$ cat config.mk
export PLATFORM = ihp-sg13g2
export DESIGN_NAME = sw_result_uart_tx_flat
export DESIGN_NICKNAME = d
export VERILOG_FILES = /design/src/rtl/sw_result_uart_tx_if.sv /design/src/rtl/sw_result_uart_tx.sv /design/src/flat_wrapper.sv
export SDC_FILE = /design/constraint.sdc
export NUM_CORES = 1
export LEC_CHECK = 0
export BUFFER_PORTS_ARGS = -buffer_cell sg13g2_buf_2
export CAP_MARGIN = 20
export CORE_UTILIZATION = 40
export DETAILED_ROUTE_END_ITERATION = 8
export PLACE_DENSITY = 0.68
export SKIP_CTS_REPAIR_TIMING = 1
export SLEW_MARGIN = 5
export SYNTH_ARGS = -nofsm -noshare
export SYNTH_HDL_FRONTEND = slang
export SYNTH_SLANG_ARGS = --single-unit
$ cat constraint.sdc
create_clock -name clk -period 1.9 [get_ports clk]
set_clock_uncertainty 0.1 [all_clocks]
set_input_delay 0.285 -clock clk [delete_from_list [all_inputs] [get_ports clk]]
set_output_delay 0.285 -clock clk [all_outputs]
set_load 0.02 [all_outputs]
$ cat src/rtl/sw_result_uart_tx_if.sv
// Result-report port bundle for sw_result_uart_tx: score strobe in, UART line and status out.
interface sw_result_uart_tx_if #(
  parameter int unsigned RESULT_W   = 18,
  parameter int unsigned FIFO_DEPTH = 4
);
  localparam int unsigned CNT_W = $clog2(FIFO_DEPTH) + 1;

  logic                i_valid;
  logic [RESULT_W-1:0] i_result;
  logic                o_txd;
  logic                o_busy;
  logic                o_overflow;
  logic [CNT_W-1:0]    o_fifo_count;

  modport master (
    output i_valid, i_result,
    input  o_txd, o_busy, o_overflow, o_fifo_count
  );

  modport slave (
    input  i_valid, i_result,
    output o_txd, o_busy, o_overflow, o_fifo_count
  );
endinterface

$ cat src/rtl/sw_result_uart_tx.sv
// Buffers Smith-Waterman scores and sends each as uppercase hex + CR LF over UART 8N1.
// Define SW_UART_PARITY_EN to insert an even-parity bit before the stop bit.
module sw_result_uart_tx #(
  parameter int unsigned CLK_FREQ   = 30000000,
  parameter int unsigned BAUD       = 115200,
  parameter int unsigned RESULT_W   = 18,
  parameter int unsigned FIFO_DEPTH = 4
) (
  input logic               clk,
  input logic               rst,
  sw_result_uart_tx_if.slave bus
);

  localparam int unsigned CPB    = CLK_FREQ / BAUD;
  localparam int unsigned BAUD_W = (CPB > 1) ? $clog2(CPB) : 1;
  localparam int unsigned ND     = (RESULT_W + 3) / 4;
  localparam int unsigned HEX_W  = ND * 4;
  localparam int unsigned AW     = $clog2(FIFO_DEPTH);
  localparam int unsigned CNT_W  = AW + 1;
  localparam int unsigned CHAR_W = $clog2(ND + 2);

`ifdef SW_UART_PARITY_EN
  typedef enum logic [2:0] {IDLE, START, DATA, PARITY, STOP} state_t;
`else
  typedef enum logic [1:0] {IDLE, START, DATA, STOP} state_t;
`endif

  state_t              state, state_n;
  logic [BAUD_W-1:0]   baud_cnt, baud_n;
  logic [2:0]          bit_idx, bit_n;
  logic [CHAR_W-1:0]   char_idx, char_n;
  logic [RESULT_W-1:0] word, word_n;
  logic                txd_q, txd_n;
  logic                busy_q;
  logic                overflow_q;
  logic [CNT_W-1:0]    count, count_n;
  logic [AW-1:0]       wr_ptr, rd_ptr;
  logic [RESULT_W-1:0] mem [FIFO_DEPTH];

  logic                pop, push, baud_done;
  logic [HEX_W-1:0]    hex_word;
  logic [3:0]          digit;
  logic [7:0]          cur_char;

  assign baud_done = (baud_cnt == BAUD_W'(CPB - 1));
  assign push      = bus.i_valid && ((count < CNT_W'(FIFO_DEPTH)) || pop);

  // Character currently on the line: hex digit MSD first, then CR, then LF
  always_comb begin
    hex_word = HEX_W'(word);
    digit    = 4'(hex_word >> (4 * (ND - 1 - 32'(char_idx))));
    cur_char = 8'h00;
    if (char_idx == CHAR_W'(ND))          cur_char = 8'h0D;
    else if (char_idx == CHAR_W'(ND + 1)) cur_char = 8'h0A;
    else if (digit < 4'd10)               cur_char = 8'h30 + {4'h0, digit};
    else                                  cur_char = 8'h37 + {4'h0, digit};
  end

  // Next state; txd_n is the line level for the state being entered
  always_comb begin
    state_n = state;
    baud_n  = baud_cnt;
    bit_n   = bit_idx;
    char_n  = char_idx;
    word_n  = word;
    txd_n   = txd_q;
    pop     = 1'b0;
    case (state)
      IDLE: begin
        txd_n = 1'b1;
        if (count != '0) begin
          pop     = 1'b1;
          word_n  = mem[rd_ptr];
          char_n  = '0;
          baud_n  = '0;
          state_n = START;
          txd_n   = 1'b0;
        end
      end
      START: begin
        if (baud_done) begin
          baud_n  = '0;
          bit_n   = '0;
          state_n = DATA;
          txd_n   = cur_char[0];
        end else begin
          baud_n = baud_cnt + BAUD_W'(1);
        end
      end
      DATA: begin
        if (baud_done) begin
          baud_n = '0;
          if (bit_idx == 3'd7) begin
`ifdef SW_UART_PARITY_EN
            state_n = PARITY;
            txd_n   = ^cur_char;
`else
            state_n = STOP;
            txd_n   = 1'b1;
`endif
          end else begin
            bit_n = bit_idx + 3'd1;
            txd_n = cur_char[3'(bit_idx + 3'd1)];
          end
        end else begin
          baud_n = baud_cnt + BAUD_W'(1);
        end
      end
`ifdef SW_UART_PARITY_EN
      PARITY: begin
        if (baud_done) begin
          baud_n  = '0;
          state_n = STOP;
          txd_n   = 1'b1;
        end else begin
          baud_n = baud_cnt + BAUD_W'(1);
        end
      end
`endif
      STOP: begin
        if (baud_done) begin
          baud_n = '0;
          if (char_idx < CHAR_W'(ND + 1)) begin
            char_n  = char_idx + CHAR_W'(1);
            state_n = START;
            txd_n   = 1'b0;
          end else begin
            state_n = IDLE;
            txd_n   = 1'b1;
          end
        end else begin
          baud_n = baud_cnt + BAUD_W'(1);
        end
      end
      default: begin
        state_n = IDLE;
        txd_n   = 1'b1;
      end
    endcase
  end

  always_comb begin
    count_n = count;
    case ({push, pop})
      2'b10:   count_n = count + CNT_W'(1);
      2'b01:   count_n = count - CNT_W'(1);
      default: count_n = count;
    endcase
  end

  always_ff @(posedge clk or posedge rst) begin
    if (rst) begin
      state      <= IDLE;
      baud_cnt   <= '0;
      bit_idx    <= '0;
      char_idx   <= '0;
      word       <= '0;
      txd_q      <= 1'b1;
      busy_q     <= 1'b0;
      overflow_q <= 1'b0;
      count      <= '0;
      wr_ptr     <= '0;
      rd_ptr     <= '0;
    end else begin
      state      <= state_n;
      baud_cnt   <= baud_n;
      bit_idx    <= bit_n;
      char_idx   <= char_n;
      word       <= word_n;
      txd_q      <= txd_n;
      busy_q     <= (state_n != IDLE) || (count_n != '0);
      overflow_q <= overflow_q | (bus.i_valid & ~push);
      count      <= count_n;
      if (push) wr_ptr <= wr_ptr + AW'(1);
      if (pop)  rd_ptr <= rd_ptr + AW'(1);
    end
  end

  // Storage needs no reset; occupancy is tracked by the pointers and count
  always_ff @(posedge clk) begin
    if (push) mem[wr_ptr] <= bus.i_result;
  end

  assign bus.o_txd        = txd_q;
  assign bus.o_busy       = busy_q;
  assign bus.o_overflow   = overflow_q;
  assign bus.o_fifo_count = count;

endmodule

$ cat src/flat_wrapper.sv
// flat-port wrapper written by rule: the top's interface ports become plain ports
module sw_result_uart_tx_flat 
#(
  parameter int unsigned CLK_FREQ   = 30000000,
  parameter int unsigned BAUD       = 115200,
  parameter int unsigned RESULT_W   = 18,
  parameter int unsigned FIFO_DEPTH = 4
)
  (clk, rst, bus_i_valid, bus_i_result, bus_o_txd, bus_o_busy, bus_o_overflow, bus_o_fifo_count);
  sw_result_uart_tx_if #(.RESULT_W(RESULT_W), .FIFO_DEPTH(FIFO_DEPTH)) bus_i ();
  input logic clk;
  input logic rst;
  input wire logic [$bits(bus_i.i_valid)-1:0] bus_i_valid;
  input wire logic [$bits(bus_i.i_result)-1:0] bus_i_result;
  output wire logic [$bits(bus_i.o_txd)-1:0] bus_o_txd;
  output wire logic [$bits(bus_i.o_busy)-1:0] bus_o_busy;
  output wire logic [$bits(bus_i.o_overflow)-1:0] bus_o_overflow;
  output wire logic [$bits(bus_i.o_fifo_count)-1:0] bus_o_fifo_count;
  assign bus_i.i_valid = bus_i_valid;
  assign bus_i.i_result = bus_i_result;
  assign bus_o_txd = bus_i.o_txd;
  assign bus_o_busy = bus_i.o_busy;
  assign bus_o_overflow = bus_i.o_overflow;
  assign bus_o_fifo_count = bus_i.o_fifo_count;
  sw_result_uart_tx #(.CLK_FREQ(CLK_FREQ), .BAUD(BAUD), .RESULT_W(RESULT_W), .FIFO_DEPTH(FIFO_DEPTH)) u_core (.clk(clk), .rst(rst), .bus(bus_i));
endmodule
==> flow_metrics.env <==
export IMPL_synth_flop_cell="dfrbpq_1"
export IMPL_dr_wl_metal3_microns=7440
export IMPL_cpMaxStageDelayCell="mux4_1"
export IMPL_slowest_delay_ns=0.27
export IMPL_drv_fanout=1
export IMPL_min_period_over_period_pct=86.3
export IMPL_path_clk_slew_ns=0.02
export IMPL_tap_cells=0
export IMPL_seq_area_frac_synth_pct=56.3
export IMPL_maxSlewViolCount=0
export IMPL_grt_antenna_before_repair=0
export IMPL_rsz0062_at_grt="no"
export IMPL_drt_pass1_iter_count=4
export IMPL_gp_congestion=0.465
export IMPL_portBuffers=26
export IMPL_drc=0
export IMPL_place_hpwl_microns=12000
export IMPL_drive_gt1_share_pct=14.1
export IMPL_area_growth_pct=22.7
export IMPL_std_cell_rows=41
export IMPL_multi_input_area_sq_um=4060
export IMPL_io_pins=27
export IMPL_die_area_sq_um=37900
export IMPL_r2r_cells=8
export IMPL_cts_htree_levels=5
export IMPL_crit_chain="buf_1 > mux4_1 > inv_1 > nand3_1 > nand2_1 > nand4_1 > and4_1 > a221oi_1"
export IMPL_wl_per_cell_microns=27.1
export IMPL_initial_core_util_pct=41.4
export IMPL_routed_wl_microns=16500
export IMPL_arrival_ns=1.75
export IMPL_yosysTopAreaCell="dfrbpq_1"
export IMPL_synthDistinctLibCells=32
export IMPL_whs_ns=0.0404
export IMPL_fillers=1331
export IMPL_synth_common_cells="dfrbpq_1 (117), mux2_1 (96), o21ai_1 (24)"
export IMPL_fin_crit_ns=1.64
export IMPL_avgSynthCellArea_sq_um=23.0
export IMPL_cts_root_buf="buf_8"
export IMPL_yosysMostFrequentCell="dfrbpq_1"
export IMPL_whs_path_depth=2
export IMPL_fp_coreArea_sq_um=24600
export IMPL_via_per_inst=6.17
export IMPL_violations="max-fanout violations"
export IMPL_numClockSinks=117
export IMPL_nets=620
export IMPL_pwr_density_cell_nw_per_um2=826
export IMPL_worstPathMaxFanout=7
export IMPL_max_freq_ghz=0.610
export IMPL_metal2_length_microns=8590
export IMPL_yosysTopAreaCellShare_pct=56.3
export IMPL_drt_initial_drc_count=203
export IMPL_final_setup_viol_count=0
export IMPL_yosys_register_bits=117
export IMPL_cts_tree="built"
export IMPL_critPathCaptureType="flop"
export IMPL_clk_path_buf_depth=3
export IMPL_leakage_nw=852
export IMPL_maxSlewHeadroom_pct=87.6
export IMPL_grt_pass1_vias=4015
export IMPL_cp_required_ns=2.01
export IMPL_final_hold_violation_count=0
export IMPL_hold_class="in2reg"
export IMPL_dr_wl_metal4_microns=466
export IMPL_die_x_microns=195
export IMPL_seq_area_sq_um=5730
export IMPL_crit_type="reg2reg"
export IMPL_die_h_microns=195
export IMPL_start_kind="flop"
export IMPL_n_antenna_cell=0
export IMPL_via_count=3751
export IMPL_cts_made_buffers=49
export IMPL_irDropWorstVdd_v=0.0104
export IMPL_grt_overflow=0
export IMPL_tightest_slew_ns=0.312
export IMPL_clk_latency_ns=0.36
export IMPL_setup_tns_ns=0
export IMPL_syn_cell_area_sq_um=10200
export IMPL_grt_max_degree=17
export IMPL_syn_instance_count=442
export IMPL_grt_total_usage_pct=6.07
export IMPL_synth_area_top_cells="dfrbpq_1 (56%), mux2_1 (17%), mux4_1 (7.5%)"
export IMPL_cap_violations=0
export IMPL_ys_warnings_count=1
export IMPL_grt_pass1_wl_microns=26700
export IMPL_status="finished, violations left"
export IMPL_detail_route_antenna_nets=0
-- through the flow --
| stage | area, sq um | util (%) | worst slack [ns] | total power, mW | std cells |
|---|---|---|---|---|---|
| after global placement | 10900 | 44.4 | 0.365 | 6.80 | 548 |
| after global routing | 12500 | 50.7 | 0.192 | 10.7 | 608 |
| after floorplan | 10700 | - | 0.522 | 6.42 | 513 |
| after detailed placement | 10900 | 44.4 | 0.280 | 6.88 | 548 |
| after CTS | 12500 | 50.7 | 0.271 | 10.4 | 608 |
| final | 12500 | 50.7 | 0.260 | 10.3 | 608 |
-- report_power, final --
group / internal [mW] / switching, mW
clock: 2.51 / 0.980
sequential: 4.77 / 0.459
combinational: 1.07 / 0.529
total: 8.35 / 1.97
-- final cells by class --
| type | instances | share of cell area, % |
|---|---|---|
| inverter | 12 | 0.523 |
| multi-input combinational | 281 | 32.5 |
| clock buffer | 49 | 12.0 |
| tie | 72 | 4.18 |
| sequential | 117 | 45.9 |
| timing repair buffer | 66 | 4.39 |
| clock inverter | 11 | 0.479 |
-- registers in the layout, summed over array words and instances, names as in the netlist --
signal / flops
u_core.bus.o_overflow: 1
u_core.mem: 72
u_core.char_idx: 3
u_core.wr_ptr: 2
u_core.bus.o_fifo_count: 3
u_core.bus.o_busy: 1
u_core.word: 18
u_core.state: 2
u_core.bit_idx: 3
u_core.rd_ptr: 2
u_core.baud_cnt: 9
u_core.bus.o_txd: 1
-- per-layer routing --
metal   global-route usage [%]  vias to the layer above  part of all wire (%)
Metal1                       -                     1971                     -
Metal2                    14.8                     1706                    52
Metal3                    9.89                       74                    45
Metal4                   0.139                        0                   2.8
Metal5                       0                        -                     0
-- final timing paths --
path,startpoint,end,slack (ns)
setup / recovery,u_core.char_idx[0],u_core.bus.o_txd,0.26
hold / removal,bus_i_result[4],u_core.mem[3][4],0.04
setup reg to reg,u_core.char_idx[0],u_core.bus.o_txd,0.26
hold reg to reg,u_core.bus.o_overflow,u_core.bus.o_overflow,0.18
max in group asynchronous,rst,u_core.word[11],1.10
min in group asynchronous,rst,u_core.baud_cnt[0],0.14
-- cells in the final DEF (no fill, tap or decap), drive strengths merged, types with 14 or more instances in the layout --
| cell type | n |
|---|---|
| nand2 | 23 |
| o21ai | 24 |
| mux4 | 20 |
| dfrbpq | 117 |
| buf | 115 |
| tiehi | 72 |
| mux2 | 96 |
| inv | 23 |
| nor2 | 18 |
| a21oi | 14 |
-- worst max-delay path, delay by kind of cell (launching register included) --
family,cells,cell delay (ns)
buf+inv,2,0.26
simple gates,4,0.46
mux,1,0.27
flops,1,0.23
compound gates,1,0.16
-- cell families after synthesis --
logic type	share of synthesized area, %
XOR/XNOR	1.14
flip-flops	56.3
multiplexers	24.6
AND/OR/NAND/NOR	9.07
AO/OA/AOI/OAI	5.09
other	0.0713
buffers and inverters	3.78
Note: power is estimated with default switching activity, not from simulation.
